==> src/rtl/mem_port_master_if.sv <==
// Datapath request/response channels and memory pins for mem_port_master.
// The master modport is the initiator's view. The slave modport is the environment's view.
interface mem_port_master_if;
  logic        ReqValid;
  logic        ReqReady;
  logic        ReqWrite;
  logic [1:0]  ReqSize;
  logic        ReqSigned;
  logic [31:0] ReqAddr;
  logic [31:0] ReqWData;
  logic        RespValid;
  logic        RespReady;
  logic [31:0] RespData;
  logic        RespErr;
  logic [31:0] MemAddress;
  logic [31:0] MemWriteData;
  logic        MemWriteEnable;
  logic        MemRead;
  logic [31:0] MemData;

  modport master (
    input  ReqValid, ReqWrite, ReqSize, ReqSigned, ReqAddr, ReqWData, RespReady, MemData,
    output ReqReady, RespValid, RespData, RespErr, MemAddress, MemWriteData,
           MemWriteEnable, MemRead
  );

  modport slave (
    output ReqValid, ReqWrite, ReqSize, ReqSigned, ReqAddr, ReqWData, RespReady, MemData,
    input  ReqReady, RespValid, RespData, RespErr, MemAddress, MemWriteData,
           MemWriteEnable, MemRead
  );
endinterface

==> src/rtl/mem_port_master.sv <==
// Load/store initiator for a word-wide memory. Sub-word stores use read-modify-write.
// The block allows one outstanding request. Responses carry extended load data and an error flag.
module mem_port_master #(
  parameter int MEM_DEPTH    = 513,
  parameter bit WORD_INDEXED = 1'b1
) (
  input  logic               Clk,
  input  logic               Reset_n,
  mem_port_master_if.master  bus
);

  typedef enum logic [1:0] {IDLE, RD, WR, RESP} state_e;

  localparam logic [1:0]  SZ_BYTE = 2'd0;
  localparam logic [1:0]  SZ_HALF = 2'd1;
  localparam logic [1:0]  SZ_WORD = 2'd2;
  localparam logic [31:0] DEPTH_W = 32'(MEM_DEPTH);

  state_e      state_q;
  logic        req_ready_q;
  logic        resp_valid_q, resp_err_q;
  logic [31:0] resp_data_q;
  logic        mem_read_q, mem_we_q;
  logic [31:0] mem_addr_q, mem_wdata_q;
  logic        write_q, signed_q;
  logic [1:0]  size_q, off_q;
  logic [31:0] wdata_q;

  logic        err_d;
  logic [31:0] mem_addr_d;
  logic [4:0]  lane_shift;
  logic [31:0] shifted, lane_mask, load_d, merge_d;

  // Request decode: error classification and the memory address format.
  always_comb begin
    // NOTE: every always_comb output gets a default first, so no path can infer a latch.
    err_d = 1'b0;
    case (bus.ReqSize)
      SZ_HALF: err_d = bus.ReqAddr[0];
      SZ_WORD: err_d = (bus.ReqAddr[1:0] != 2'b00);
      SZ_BYTE: err_d = 1'b0;
      default: err_d = 1'b1;
    endcase
    if ({2'b00, bus.ReqAddr[31:2]} >= DEPTH_W) err_d = 1'b1;
    mem_addr_d = WORD_INDEXED ? {2'b00, bus.ReqAddr[31:2]} : {bus.ReqAddr[31:2], 2'b00};
  end

  // Lane extraction for loads and lane merging for sub-word stores. Lanes are little-endian.
  always_comb begin
    lane_shift = {off_q, 3'b000};
    shifted    = bus.MemData >> lane_shift;
    load_d     = bus.MemData;
    lane_mask  = 32'hFFFF_FFFF;
    case (size_q)
      SZ_BYTE: begin
        load_d    = {{24{signed_q & shifted[7]}}, shifted[7:0]};
        lane_mask = 32'h0000_00FF << lane_shift;
      end
      SZ_HALF: begin
        load_d    = {{16{signed_q & shifted[15]}}, shifted[15:0]};
        lane_mask = 32'h0000_FFFF << lane_shift;
      end
      default: ;
    endcase
    merge_d = (bus.MemData & ~lane_mask) | ((wdata_q << lane_shift) & lane_mask);
  end

  // NOTE: sequential state uses non-blocking assignments only, so every register samples pre-edge values.
  always_ff @(posedge Clk) begin
    if (!Reset_n) begin
      state_q      <= IDLE;
      req_ready_q  <= 1'b1;
      resp_valid_q <= 1'b0;
      resp_err_q   <= 1'b0;
      resp_data_q  <= '0;
      mem_read_q   <= 1'b0;
      mem_we_q     <= 1'b0;
      mem_addr_q   <= '0;
      mem_wdata_q  <= '0;
      write_q      <= 1'b0;
      signed_q     <= 1'b0;
      size_q       <= SZ_BYTE;
      off_q        <= 2'b00;
      wdata_q      <= '0;
    end else begin
      case (state_q)
        IDLE: if (bus.ReqValid && req_ready_q) begin
          req_ready_q <= 1'b0;
          write_q     <= bus.ReqWrite;
          signed_q    <= bus.ReqSigned;
          size_q      <= bus.ReqSize;
          off_q       <= bus.ReqAddr[1:0];
          wdata_q     <= bus.ReqWData;
          if (err_d) begin
            resp_valid_q <= 1'b1;
            resp_err_q   <= 1'b1;
            resp_data_q  <= '0;
            state_q      <= RESP;
          end else if (!bus.ReqWrite || bus.ReqSize != SZ_WORD) begin
            mem_read_q <= 1'b1;
            mem_addr_q <= mem_addr_d;
            state_q    <= RD;
          end else begin
            mem_we_q    <= 1'b1;
            mem_addr_q  <= mem_addr_d;
            mem_wdata_q <= bus.ReqWData;
            state_q     <= WR;
          end
        end
        RD: begin
          mem_read_q <= 1'b0;
          if (write_q) begin
            mem_we_q    <= 1'b1;
            mem_wdata_q <= merge_d;
            state_q     <= WR;
          end else begin
            mem_addr_q   <= '0;
            resp_valid_q <= 1'b1;
            resp_err_q   <= 1'b0;
            resp_data_q  <= load_d;
            state_q      <= RESP;
          end
        end
        WR: begin
          mem_we_q     <= 1'b0;
          mem_addr_q   <= '0;
          mem_wdata_q  <= '0;
          resp_valid_q <= 1'b1;
          resp_err_q   <= 1'b0;
          resp_data_q  <= '0;
          state_q      <= RESP;
        end
        RESP: if (bus.RespReady) begin
          resp_valid_q <= 1'b0;
          resp_err_q   <= 1'b0;
          resp_data_q  <= '0;
          req_ready_q  <= 1'b1;
          state_q      <= IDLE;
        end
        default: state_q <= IDLE;
      endcase
    end
  end

  // Gating with Reset_n guarantees that no strobe or ready is seen while reset is held.
  assign bus.ReqReady       = req_ready_q & Reset_n;
  assign bus.MemRead        = mem_read_q & Reset_n;
  assign bus.MemWriteEnable = mem_we_q & Reset_n;
  assign bus.MemAddress     = mem_addr_q;
  assign bus.MemWriteData   = mem_wdata_q;
  assign bus.RespValid      = resp_valid_q;
  assign bus.RespData       = resp_data_q;
  assign bus.RespErr        = resp_err_q;

endmodule

==> src/flat_wrapper.sv <==
// flat-port wrapper written by rule: the top's interface ports become plain ports
module mem_port_master_flat 
#(
  parameter int MEM_DEPTH    = 513,
  parameter bit WORD_INDEXED = 1'b1
)
  (Clk, Reset_n, bus_ReqValid, bus_ReqWrite, bus_ReqSize, bus_ReqSigned, bus_ReqAddr, bus_ReqWData, bus_RespReady, bus_MemData, bus_ReqReady, bus_RespValid, bus_RespData, bus_RespErr, bus_MemAddress, bus_MemWriteData, bus_MemWriteEnable, bus_MemRead);
  mem_port_master_if bus_i ();
  input  logic Clk;
  input  logic Reset_n;
  input wire logic [$bits(bus_i.ReqValid)-1:0] bus_ReqValid;
  input wire logic [$bits(bus_i.ReqWrite)-1:0] bus_ReqWrite;
  input wire logic [$bits(bus_i.ReqSize)-1:0] bus_ReqSize;
  input wire logic [$bits(bus_i.ReqSigned)-1:0] bus_ReqSigned;
  input wire logic [$bits(bus_i.ReqAddr)-1:0] bus_ReqAddr;
  input wire logic [$bits(bus_i.ReqWData)-1:0] bus_ReqWData;
  input wire logic [$bits(bus_i.RespReady)-1:0] bus_RespReady;
  input wire logic [$bits(bus_i.MemData)-1:0] bus_MemData;
  output wire logic [$bits(bus_i.ReqReady)-1:0] bus_ReqReady;
  output wire logic [$bits(bus_i.RespValid)-1:0] bus_RespValid;
  output wire logic [$bits(bus_i.RespData)-1:0] bus_RespData;
  output wire logic [$bits(bus_i.RespErr)-1:0] bus_RespErr;
  output wire logic [$bits(bus_i.MemAddress)-1:0] bus_MemAddress;
  output wire logic [$bits(bus_i.MemWriteData)-1:0] bus_MemWriteData;
  output wire logic [$bits(bus_i.MemWriteEnable)-1:0] bus_MemWriteEnable;
  output wire logic [$bits(bus_i.MemRead)-1:0] bus_MemRead;
  assign bus_i.ReqValid = bus_ReqValid;
  assign bus_i.ReqWrite = bus_ReqWrite;
  assign bus_i.ReqSize = bus_ReqSize;
  assign bus_i.ReqSigned = bus_ReqSigned;
  assign bus_i.ReqAddr = bus_ReqAddr;
  assign bus_i.ReqWData = bus_ReqWData;
  assign bus_i.RespReady = bus_RespReady;
  assign bus_i.MemData = bus_MemData;
  assign bus_ReqReady = bus_i.ReqReady;
  assign bus_RespValid = bus_i.RespValid;
  assign bus_RespData = bus_i.RespData;
  assign bus_RespErr = bus_i.RespErr;
  assign bus_MemAddress = bus_i.MemAddress;
  assign bus_MemWriteData = bus_i.MemWriteData;
  assign bus_MemWriteEnable = bus_i.MemWriteEnable;
  assign bus_MemRead = bus_i.MemRead;
  mem_port_master #(.MEM_DEPTH(MEM_DEPTH), .WORD_INDEXED(WORD_INDEXED)) u_core (.Clk(Clk), .Reset_n(Reset_n), .bus(bus_i));
endmodule
==> config.mk <==
export PLATFORM = ihp-sg13g2
export DESIGN_NAME = mem_port_master_flat
export DESIGN_NICKNAME = d
export VERILOG_FILES = /design/src/rtl/mem_port_master_if.sv /design/src/rtl/mem_port_master.sv /design/src/flat_wrapper.sv
export SDC_FILE = /design/constraint.sdc
export NUM_CORES = 1
export LEC_CHECK = 0
export ABC_AREA = 1
export BUFFER_PORTS_ARGS = -buffer_cell sg13g2_buf_2
export CORE_ASPECT_RATIO = 1.25
export CORE_MARGIN = 24
export CORE_UTILIZATION = 50
export DETAILED_ROUTE_END_ITERATION = 7
export MAX_ROUTING_LAYER = Metal4
export PLACE_DENSITY = 0.87
export SYNTH_ARGS = -nofsm -noshare
export SYNTH_HDL_FRONTEND = slang
export SYNTH_SLANG_ARGS = --single-unit
==> constraint.sdc <==
create_clock -name Clk -period 1.17 [get_ports Clk]
set_input_delay 0.117 -clock Clk [delete_from_list [all_inputs] [get_ports Clk]]
set_output_delay 0.117 -clock Clk [all_outputs]
set_load 0.01 [all_outputs]
# Word-level counts from Yosys, hierarchy flattened
# Index checks and enable logic that the tools add are counted.
[classes] mul=0 add_sub_neg=0 n_shift=4 div_mod_pow=0 n_eq_ne=15 n_mux=43 reduce_logical=17 magnitude_cmp=1 bitwise=9
[op_table] cell="2-to-1 mux 32 bit" n=11
[op_table] cell="one-hot mux 32 bit (3 select lines)" n=2
[op_table] cell="one-hot mux 32 bit (2 select lines)" n=2
[op_table] cell="one-hot mux 32 bit (4 select lines)" n=1
[op_table] cell="bitwise AND 32 bit" n=2
[op_table] cell="NOT 32 bit" n=1
[op_table] cell="bitwise OR 32 bit" n=1
[op_table] cell="left shift 16 x 5 -> 32 bit, first input constant" n=1
[op_table] cell="left shift 32 x 5 -> 32 bit" n=1
[op_table] cell="left shift 8 x 5 -> 32 bit, first input constant" n=1
[op_table] cell="right shift 32 x 5 -> 16 bit" n=1
[op_table] cell=">= comparator 30 x 10 -> 1 bit, second input constant" n=1
[op_table] cell="2-to-1 mux 1 bit" n=16
[op_table] cell="AND reduction 4 bit" n=3
[op_table] cell="inequality test 2 bit, second input constant" n=5
[op_table] cell="2-to-1 mux 2 bit" n=4
[op_table] cell="inequality test 2 x 1 -> 1 bit, second input constant" n=4
[op_table] cell="one-hot mux 1 bit (4 select lines)" n=2
[op_table] cell="one-hot mux 2 bit (4 select lines)" n=1
[op_table] cell="equality test 2 x 1 -> 1 bit, second input constant" n=3
[op_table] cell="equality test 2 bit, second input constant" n=3
[op_table] cell="logical NOT 2 bit" n=3
[op_table] cell="one-hot mux 1 bit (3 select lines)" n=2
[op_table] cell="nonzero test 2 bit" n=3
[op_table] cell="9 further kinds" n=15
[totals] in_bits=104 n_memories=0 ramBits=0 regBits=141 latch_bits=0 mem_bits_ro=0 out_inout_bits=101 wordCells=103

# Logic depth before layout (Yosys ltp)
# Gate-level depths: netlist (run 1).
[depth] word_depth=7 ltp_mapped=13 depth_no_buf=11

# Least setup slack after synthesis (run 1)
# OpenSTA, ideal clock, no wires.
[synth_path] path_type="flip-flop to flip-flop" from="register u_core.off_q[0]" to="register u_core.mem_wdata_q[23], in the netlist u_core.bus.MemWriteData[23]" setup_ns=0.118 period_less_slack_ns=1.120 arrival_time_ns=1.002 setup_slack_ns=0.050 path_buffers=3 required_ns=1.052 path_stages_with_launch=11 cell_sequence="dfrbpq_1 > buf_8 > buf_16 > nand2_2 > nor2_2 > nor3_2 > buf_8 > a21oi_2 > a22oi_1 > nand2_1 > nor2b_2"
[synth_via] elab_chain_cells=7 word_cells_on_any_way=10 cone_classes="3 x shift; 3 x mux; 4 x bitwise"
[synth_lines] item="start: declaration" line="mem_port_master.sv:26" rtl="logic [1:0] size_q, off_q;"
[synth_lines] item="start signal: assignment" line="mem_port_master.sv:92" rtl="off_q <= bus.ReqAddr[1:0];"
[synth_lines] item="left shift 16 x 5 -> 32 bit or left shift 8 x 5 -> 32 bit (tied branches)" line="mem_port_master.sv:61, mem_port_master.sv:57"
[synth_lines] item="one-hot mux 32 bit (2 select lines)" line="mem_port_master.sv:54" rtl="case (size_q)"
[synth_lines] item="NOT 32 bit" line="mem_port_master.sv:65" rtl="merge_d = (bus.MemData & ~lane_mask) | ((wdata_q << lane_shift) & lane_mask);"
[synth_lines] item="bitwise AND 32 bit" line="mem_port_master.sv:65"
[synth_lines] item="bitwise OR 32 bit *" line="mem_port_master.sv:65"
[synth_lines] item="2-to-1 mux 32 bit *" line="mem_port_master.sv:112" rtl="if (write_q) begin"
[synth_lines] item="one-hot mux 32 bit (3 select lines) *" line="mem_port_master.sv:86" rtl="case (state_q)"
[synth_lines] item="end signal: assignment" line="mem_port_master.sv:106" rtl="mem_wdata_q <= bus.ReqWData;"
[synth_lines] item="end signal: assignment" line="mem_port_master.sv:114" rtl="mem_wdata_q <= merge_d;"
[synth_lines] item="end: declaration" line="mem_port_master.sv:24" rtl="logic [31:0] mem_addr_q, mem_wdata_q;"
# Every way passes the cells marked *; elsewhere a longest branch is shown, timed or not. The select of a mux whose other input is x is not followed.
# A chain may end at the register's enable or synchronous reset.

# Final worst setup path (run 1)
[layout_path] from="register u_core.state_q[0]" to="register u_core.mem_wdata_q[7], in the netlist u_core.bus.MemWriteData[7]"
[layout_via] elab_chain_cells=3 word_cells_on_any_way=10 cone_classes="6 x eq/ne; 1 x mux; 3 x reduce/logical"
[layout_lines] item="start: declaration" line="mem_port_master.sv:19" rtl="state_e state_q;"
[layout_lines] item="start signal: assignment" line="mem_port_master.sv:71" rtl="state_q <= IDLE;"
[layout_lines] item="start signal: assignment" line="mem_port_master.sv:98" rtl="state_q <= RESP;"
[layout_lines] item="start signal: assignment" line="mem_port_master.sv:102" rtl="state_q <= RD;"
[layout_lines] item="equality test 2 x 1 -> 1 bit, or another cell as far along" line="mem_port_master.sv:86"
[layout_lines] item="inequality test 2 x 1 -> 1 bit (no line), or another cell as far along"
[layout_lines] item="AND reduction 5 bit (no line)"
# Several ways; a longest one is shown, not always the timed one.

==> results of run 1 <==
flip-flops by register name (all words and copies together) (netlist names), 2 cells and up:
register                 flops
u_core.bus.RespData         32
u_core.off_q                 2
u_core.wdata_q              32
u_core.state_q               2
u_core.bus.MemAddress       30
u_core.size_q                2
u_core.bus.MemWriteData     32
worst min path at each step:
stage	from	end	slack [ns]	cells after the start
final	bus_ReqSize[0]	u_core.size_q[0]	0.05	4
after global routing	bus_ReqSize[0]	u_core.size_q[0]	0.05	4
after CTS	bus_ReqSize[0]	u_core.size_q[0]	0.02	4
after detailed placement	u_core.bus.MemAddress[11]	u_core.bus.MemAddress[11]	0.26	2
after global placement	u_core.bus.MemAddress[24]	u_core.bus.MemAddress[24]	0.26	2
after floorplan	bus_ReqWData[31]	u_core.wdata_q[31]	0.22	2
cell usage in the layout (no fill, tap or decap), types with 17 or more instances in the layout:
cell type / Yosys / routed
nor2_2: 20 / 43
a21oi_1: 108 / 83
inv_1: 117 / 125
buf_2: 32 / 233
a21oi_2: 2 / 27
buf_16: 1 / 27
nand3_1: 49 / 49
dlygate4sd3_1: 0 / 39
nand2_1: 214 / 162
nor2_1: 57 / 34
buf_1: 31 / 115
nor2b_2: 17 / 19
a22oi_1: 46 / 46
nor3_2: 2 / 17
buf_8: 10 / 74
o21ai_1: 111 / 111
dfrbpq_1: 139 / 134
nand2_2: 48 / 100
tiehi: 1 / 139
tightest hold or removal path, delay by kind of cell:
kind | cells | cell delay (ns)
AO/OA/AOI/OAI | 1 | 0.07
buffers and inverters | 3 | 0.20
logic make-up (layout without fill, tap and decap cells):
logic type,Yosys count,count (layout),share of synthesized area
buf+inv,209,635,0.109
other cells,2,141,0.000964
flops,139,139,0.452
simple gates,467,467,0.266
compound gates,272,272,0.172
power by group through the flow:
stage	Clock, mW	Combinational, mW	Sequential (mW)
after detailed placement	0	8.99	8.93
after CTS	5.89	9.34	8.91
after global placement	0	8.73	8.88
final	5.90	11.4	8.97
after global routing	6.17	12.3	9.05
after floorplan	0	5.34	8.95
repair_timing:
action	4_1_cts	5_1_grt
setup buffers	5	25
pin swaps	4	57
setup endpoints to repair	118	118
hold endpoints to repair	40	0
hold buffers	39	0
resized for setup	30	159
per-layer routing:
| metal | track usage | part of all wire | vias to the layer above | wire (um) |
|---|---|---|---|---|
| Metal5 | - | 0 | - | 0 |
| Metal4 | 0.0154 | 0.11 | 0 | 4750 |
| Metal3 | 0.154 | 0.39 | 628 | 17400 |
| Metal2 | 0.291 | 0.51 | 4338 | 22800 |
| Metal1 | - | - | 4631 | - |
stage by stage:
| stage | instance area, sq um | hold WS, ns |
|---|---|---|
| floorplan | 16100 | 0.217 |
| global placement | 18900 | 0.263 |
| detailed placement | 18900 | 0.264 |
| CTS | 21300 | 0.0219 |
| global route | 22500 | 0.0451 |
| finish | 22500 | 0.0533 |
final cells by class:
| class | instances | area share |
|---|---|---|
| clock buffer | 49 | 0.0670 |
| clock inverter | 11 | 0.00267 |
| inverter | 125 | 0.0320 |
| multi-input combinational | 739 | 0.317 |
| sequential | 139 | 0.304 |
| tie | 141 | 0.0456 |
| timing repair buffer | 450 | 0.232 |
==> run_results.csv, run 1 <==
group,metric,value,unit
global_route,antenna_found_initial,0,
timing,drv_fanout,1,
critical_path,reg2reg_slack,-0.08,ns
timing,worst_slack,-0.0784,ns
pwr,pwr-share-clk,0.224,
routing,viasPerCell,5.80,
timing,grt_setup_unrepaired,"yes",
floorplanning,ioPinCount,205,
global_route,grt_start_max_net_pins,17,
placement,io_buffer_count,202,
global_route,grt_pass1_vias,8903,
pwr,p_leak,645,nW
logic_synthesis,yosysMostFrequentCell,"nand2_1",
pwr,swShare,0.318,
clock_network,cts.sinks,139,
critical_path,r2r_cells,9,
timing,fmax,801,MHz
finish,fin_util,0.766,
logic_synthesis,yosysUniqueCellTypes,30,
timing,slew_headroom,0.915,
clock_network,cts_root_buf,"buf_8",
floorplanning,start_util,0.514,
floorplanning,tapcell.inserted,0,
global_route,grtUsageTotal,0.154,
routing,vias,9597,
timing,min_period_over_period,1.07,
pwr,finalPower,26.3,mW
floorplanning,die_area,49200,sq um
critical_path,reg2reg_to,"u_core.bus.MemWriteData[7]",
finish,seq_area,6820,sq um
floorplanning,fp.dieH,242,um
status,violations,"fanout limit, setup timing",
status,outcome,"complete, but fails checks",
floorplanning,row_count,50,
clock_network,cts_max_level,5,
logic_synthesis,ys_top_cells_by_area,"dfrbpq_1 (45%), nand2_1 (10%), o21ai_1 (6.7%)",
placement,dp_cells,1526,
global_route,grt-ovfl-total,0,
floorplanning,core,29300,sq um
critical_path,path_cells,"buf_1 > nor2_2 > nand2_2 > inv_2 > nor2_2 > buf_1 > nand4_1 > nand2_1 > nor2_2",
critical_path,crit_start,"u_core.state_q[0]",
routing,drt-total-wl,45000,um
critical_path,path_delay_family,"simple AND/OR/NAND/NOR gates",
clock_network,path_clk_slew,0.03,ns
clock_network,clk_latency,0.38,ns
logic_synthesis,synth-seq-area-share,0.452,
finish,fin_nets,1749,
routing,drc,0,
critical_path,worstPathMaxFanout,8,
timing,fin_crit,1.25,ns
logic_synthesis,synth_ff_type,"dfrbpq_1",
finish,fillers,1182,
finish,diodes,0,
critical_path,cpPeakStageDelay,0.21,ns
placement,post-dp-hpwl,32700,um
clock_network,cts_tree,"built",
timing,hold_violations,0,
finish,final_layout_size_suffix_gt1_frac,0.348,
hold_path,min_path_type,"input pin to flip-flop",
logic_synthesis,yosysTopAreaCell,"dfrbpq_1",
routing,wl_per_cell,27.2,um
timing,worst_pin_slew,0.213,ns
pwr,power.internal,17.9,mW
finish,multi_input_area,7120,sq um
critical_path,endpoint,"u_core.bus.MemWriteData[7]",
logic_synthesis,avgSynthCellArea,13.8,sq um
placement,gp_congestion,0.724,
finish,synthToLayoutAreaGrowth,49.1,%
logic_synthesis,synth_warnings,1,
pwr,peakVddDrop,38300,uV
timing,setup_viol,70,
routing,drt_iter0_markers,824,
timing,clock_skew,0.0141,ns
logic_synthesis,yosysTopAreaCellShare,0.452,
critical_path,cp.buffers_inverters,3,
timing,setup_tns,-1.22,ns
placement,dp_worst_setup_slack,-0.194,ns
logic_synthesis,synthTopCellsByCount,"nand2_1 (214), dfrbpq_1 (139), inv_1 (117), o21ai_1 (111), a21oi_1 (108)",
logic_synthesis,synth_area,15100,sq um
critical_path,required,1.42,ns
critical_path,path_class,"flip-flop to flip-flop",
critical_path,cp-start-kind,"flip-flop",
routing,firstDrtPassIters,4,
timing,drv_slew,0,
critical_path,slowest_stage,"nand4_1",
critical_path,end_kind,"flip-flop",
floorplanning,die_w,203,um
pwr,power_density,1170,nW/um^2
pwr,combPwrFrac,0.435,
logic_synthesis,postSynthCellCount,1089,
clock_network,cts_inserted_buffers,49,
logic_synthesis,synth-seq-cells,139,
critical_path,arrival,1.50,ns
critical_path,critical_path_depth,9,
critical_path,rr_startpoint,"u_core.state_q[0]",
global_route,grt_first_pass_wirelength,62200,um
clock_network,clk_path_buf_depth,3,
pwr,seq_power_share,0.341,
finish,final_cells,1654,
critical_path,path_common_cell,"nor2_2",
routing,ant_nets,0,
pwr,p_sw,8.37,mW
job,maxCapViolations,0,
No activity file was read; power rests on OpenSTA's default activity.
==> inputs of run 2 (changes only) <==
--- a/config.mk
+++ b/config.mk
@@ -11,6 +11,8 @@
 export CORE_MARGIN = 24
 export CORE_UTILIZATION = 50
 export DETAILED_ROUTE_END_ITERATION = 7
+export GPL_ROUTABILITY_DRIVEN = 0
+export GPL_TIMING_DRIVEN = 0
 export MAX_ROUTING_LAYER = Metal4
 export PLACE_DENSITY = 0.87
 export SYNTH_ARGS = -nofsm -noshare
==> run_results.csv, run 2 (synthesis gave the netlist of run 1 again) <==
group,metric,value,unit
status,outcome,"complete, but fails checks",
status,violations,"fanout limit, setup timing",
pwr,power_density,1260,nW/um^2
pwr,peakVddDrop,24900,uV
clock_network,cts_inserted_buffers,49,
timing,drv_fanout,1,
finish,final_layout_size_suffix_gt1_frac,0.364,
global_route,grt_use_metal2,0.353,
global_route,busiest_layer,"Metal2",
timing,worst_pin_slew,0.359,ns
floorplanning,tapcell.inserted,0,
timing,worst_slack,-0.358,ns
routing,wl_metal4,12300,um
placement,io_buffer_count,201,
timing,clock_skew,0.0106,ns
critical_path,cp-start-kind,"flip-flop",
placement,placed_area,18400,sq um
global_route,grt_first_pass_wirelength,77400,um
global_route,grt_start_max_net_pins,17,
finish,synthToLayoutAreaGrowth,61.1,%
finish,layout_commonest_cell,"buf_2",
clock_network,clk_path_buf_depth,3,
clock_network,clk_latency,0.38,ns
clock_network,cts_max_level,5,
placement,post-dp-hpwl,35200,um
floorplanning,die_w,203,um
finish,design_area,24300,sq um
timing,fin_crit,1.53,ns
routing,drt-total-wl,65100,um
routing,firstDrtPassIters,5,
clock_network,path_clk_slew,0.03,ns
clock_network,cts_tree,"built",
routing,dr_wl_metal3,25200,um
floorplanning,die_area,49200,sq um
critical_path,arrival,1.77,ns
timing,grt_setup_unrepaired,"yes",
critical_path,worstPathMaxFanout,8,
critical_path,cp.buffers_inverters,6,
timing,slew_headroom,0.857,
timing,setup_viol,113,
finish,diodes,0,
hold_path,min_path_type,"input pin to flip-flop",
finish,mostFrequentLayoutCells,"buf_2 (236), nand2_1 (169), tiehi (139)",
floorplanning,core,29300,sq um
global_route,grt_util_metal3,0.189,
critical_path,slowest_stage,"dfrbpq_2",
critical_path,cpPeakStageDelay,0.22,ns
critical_path,end_kind,"flip-flop",
routing,vias,11700,
floorplanning,start_util,0.514,
routing,wl_per_cell,38.0,um
floorplanning,row_count,50,
critical_path,required,1.41,ns
finish,fin_nets,1808,
routing,viasPerCell,6.84,
floorplanning,ioPinCount,205,
critical_path,reg2reg_slack,-0.36,ns
routing,drt_iter0_markers,1448,
global_route,grt-ovfl-total,0,
routing,wl_metal2,27600,um
job,maxCapViolations,0,
global_route,grt_pass1_vias,10100,
global_route,grt_use_metal4,0.0451,
timing,drv_slew,0,
critical_path,path_common_cell,"buf_8",
clock_network,cts.sinks,139,
pwr,finalPower,30.5,mW
routing,ant_nets,0,
timing,min_period_over_period,1.31,
timing,fmax,655,MHz
finish,final_cells,1713,
critical_path,path_delay_family,"buffers and inverters",
clock_network,cts_root_buf,"buf_8",
critical_path,path_class,"flip-flop to flip-flop",
floorplanning,fp.dieH,242,um
global_route,grtUsageTotal,0.195,
pwr,p_leak,621,nW
timing,hold_violations,0,
critical_path,path_cells,"inv_2 > buf_4 > buf_8 > a21oi_2 > o21ai_1 > nand2_1 > nand3_1 > buf_2 > buf_8 > buf_8 > nand3_1 > nand2_2 > a21oi_2",
global_route,antenna_found_initial,0,
placement,dp_cells,1502,
routing,drc,0,
[run 2: cell types whose count changed in the layout (fill, tap and decap cells not counted), sizes merged]
cell,delta
dlygate4sd3,+7
buf,+52
[run 2: layout make-up]
cell class                      count  area [sq um]
Buffer                             73          1260
Clock buffer                       49          1500
Clock inverter                     11          59.9
Fill cell                         872          5040
Inverter                          125           769
Multi-Input combinational cell    739          7080
Sequential cell                   139          6820
Tie cell                          141          1020
Timing Repair Buffer              436          5750
[run 2: report_power, final]
part           total (mW)  switching, mW  internal, mW
logic                15.3           7.86          7.48
clock network        6.08           1.99          4.08
registers            9.05          0.691          8.35
total                30.5           10.5          19.9
[run 2: tightest hold or removal path: stages]
cell	delay (ns)
buf_2	0.07
a221oi_1	0.12
nor2_1	0.06
[run 2: metrics by stage]
| step | setup slack [ns] | setup TNS [ns] | hold WS (ns) | util |
|---|---|---|---|---|
| floorplan | 0.0502 | 0 | 0.217 | - |
| global placement | -0.152 | -9.31 | 0.263 | 0.611 |
| detailed placement | -0.643 | -44.51 | 0.264 | 0.629 |
| CTS | -0.0994 | -3.21 | 0.000798 | 0.774 |
| global route | -0.393 | -23.01 | 0.0120 | 0.828 |
| finish | -0.358 | -17.61 | 0.0295 | 0.828 |
[run 2: layer usage]
metal,vias to the layer above,share of wire
Metal1,4756,-
Metal2,5447,0.42
Metal3,1519,0.39
Metal4,0,0.19
Metal5,-,0
[run 2: final timing paths]
| path | start | to | cells after the start |
|---|---|---|---|
| worst max-delay path | u_core.off_q[1] | u_core.bus.RespData[26] | 13 |
| worst min-delay path | bus_ReqAddr[9] | u_core.bus.MemAddress[7] | 3 |
| worst max register to register | u_core.off_q[1] | u_core.bus.RespData[26] | 13 |
| worst min register to register | u_core.bus.MemAddress[10] | u_core.bus.MemAddress[10] | 2 |
[run 2: repair_timing]
| action | CTS | global route |
|---|---|---|
| hold endpoints to repair | 48 | 1 |
| resized for setup | 229 | 173 |
| pin swaps | 79 | 114 |
| setup buffers | 75 | 56 |
| hold buffers | 45 | 1 |
| endpoints found under the setup margin | 140 | 130 |
==> inputs of run 3 (changes only) <==
--- a/config.mk
+++ b/config.mk
@@ -9,12 +9,12 @@
 export BUFFER_PORTS_ARGS = -buffer_cell sg13g2_buf_2
 export CORE_ASPECT_RATIO = 1.25
 export CORE_MARGIN = 24
-export CORE_UTILIZATION = 50
+export CORE_UTILIZATION = 55
 export DETAILED_ROUTE_END_ITERATION = 7
 export GPL_ROUTABILITY_DRIVEN = 0
 export GPL_TIMING_DRIVEN = 0
 export MAX_ROUTING_LAYER = Metal4
-export PLACE_DENSITY = 0.87
+export PLACE_DENSITY = 0.91
 export SYNTH_ARGS = -nofsm -noshare
 export SYNTH_HDL_FRONTEND = slang
 export SYNTH_SLANG_ARGS = --single-unit
==> constraint.sdc (replaced) <==
create_clock -name Clk -period 1.87 [get_ports Clk]
set_input_delay 0.187 -clock Clk [delete_from_list [all_inputs] [get_ports Clk]]
set_output_delay 0.187 -clock Clk [all_outputs]
set_load 0.01 [all_outputs]
==> run_results.csv, run 3 (synthesis gave the netlist of run 1 again) <==
group,metric,value,unit
clock_network,path_clk_slew,0.03,ns
job,maxCapViolations,0,
clock_network,cts.sinks,139,
critical_path,end_kind,"flip-flop",
global_route,grtUsageTotal,0.173,
timing,min_period_over_period,0.930,
clock_network,cts_root_buf,"buf_8",
timing,clock_skew,0.00468,ns
clock_network,clk_latency,0.37,ns
routing,vias,9359,
floorplanning,die_w,196,um
critical_path,rr_startpoint,"u_core.size_q[1]",
finish,synthToLayoutAreaGrowth,34.5,%
timing,setup_viol,0,
global_route,grt_first_pass_wirelength,64900,um
pwr,peakVddDrop,17300,uV
floorplanning,core,26800,sq um
floorplanning,row_count,48,
timing,setup_tns,0,ns
finish,diodes,0,
routing,firstDrtPassIters,6,
placement,placed_area,18400,sq um
clock_network,cts_tree,"built",
critical_path,cp-start-kind,"flip-flop",
global_route,grt_pass1_vias,9133,
routing,drt_iter0_markers,950,
placement,post-dp-hpwl,34800,um
floorplanning,tapcell.inserted,0,
clock_network,cts_max_level,5,
timing,worst_pin_slew,0.260,ns
finish,layout_commonest_cell,"buf_2",
critical_path,worstPathMaxFanout,8,
finish,fin_nets,1674,
placement,io_buffer_count,201,
timing,drv_slew,0,
pwr,p_leak,563,nW
finish,mostFrequentLayoutCells,"buf_2 (235), nand2_1 (214), dfrbpq_1 (139), tiehi (139), inv_1 (128)",
finish,fin_util,0.755,
routing,ant_nets,0,
clock_network,clk_path_buf_depth,3,
timing,timing.hold.ws,0.0205,ns
floorplanning,start_util,0.561,
routing,drt-total-wl,43700,um
floorplanning,die_area,45700,sq um
status,outcome,"complete, but fails checks",
routing,wl_per_cell,27.7,um
routing,viasPerCell,5.93,
pwr,finalPower,14.7,mW
status,violations,"fanout limit",
critical_path,required,2.12,ns
critical_path,crit_start,"u_core.size_q[1]",
global_route,antenna_found_initial,0,
finish,final_layout_size_suffix_gt1_frac,0.259,
floorplanning,ioPinCount,205,
critical_path,arrival,1.99,ns
floorplanning,fp.dieH,233,um
pwr,power_density,725,nW/um^2
timing,fmax,575,MHz
hold_path,min_path_type,"input pin to flip-flop",
timing,fin_crit,1.74,ns
timing,drv_fanout,1,
clock_network,cts_inserted_buffers,49,
timing,hold_violations,0,
critical_path,path_class,"flip-flop to flip-flop",
routing,drc,0,
timing,grt_setup_unrepaired,"no",
finish,design_area,20300,sq um
hold_path,hold_path.startpoint,"bus_ReqWData[0]",
timing,slew_headroom,0.896,
global_route,grt-ovfl-total,0,
global_route,grt_start_max_net_pins,17,
## run 3: cell count changes in the layout (fill, tap and decap cells not counted), sizes merged
cell / before / now
dlygate4sd3: 46 / 16
buf: 512 / 408
## run 3: final timing paths
kind | to | slack, ns | depth (start not counted)
setup reg to reg | u_core.bus.MemWriteData[24] | 0.13 | 14
setup / recovery | u_core.bus.MemWriteData[24] | 0.13 | 14
hold / removal | u_core.wdata_q[0] | 0.02 | 3
hold reg to reg | u_core.bus.MemAddress[29] | 0.27 | 2
## run 3: metal layers
layer | up-vias | global-route usage | wire length [um]
Metal5 | - | - | 0
Metal4 | 0 | 0.0238 | 5440
Metal3 | 726 | 0.180 | 17800
Metal2 | 4157 | 0.314 | 20500
Metal1 | 4476 | - | -
## run 3: what timing repair did
item | CTS | global route
hold buffers | 16 | 0
hold endpoints to repair | 16 | 0
pin swaps | 1 | 0
endpoints found under the setup margin | 2 | 24
resized for setup | 0 | 2
setup buffers | 1 | 0
## run 3: stage by stage
| step | setup WS, ns | cells |
|---|---|---|
| after CTS | 0.105 | 1579 |
| after global placement | 0.497 | 1429 |
| final | 0.132 | 1579 |
| after detailed placement | -0.0231 | 1502 |
| after floorplan | 0.748 | 1228 |
| after global routing | 0.0178 | 1579 |
## run 3: area by class of cell
class	count	area [sq um]
clock inverters	11	59.9
flip-flops and latches	139	6810
inverters	125	706
fillers	1201	6570
repair buffers	291	2630
multi-input cells	739	6590
tie cells	141	1020
clock buffers	49	1500
plain buffers	84	942
## run 3: report_power, final
part	internal, mW	total, mW	switching [mW]
logic	2.15	5.45	3.30
clock network	2.55	3.67	1.12
registers	5.22	5.57	0.348
## run 3: worst max-delay path: stages (launching register included)
cell and delay, ns:
dfrbpq_1 0.21, inv_4 0.03, buf_1 0.17, nand2_1 0.09, buf_4 0.10, buf_2 0.12
nand2_2 0.06, a21oi_1 0.10, buf_2 0.11, buf_1 0.14, inv_2 0.12, nand3_1 0.09
a22oi_1 0.11, nand2_1 0.08, nor2b_2 0.10
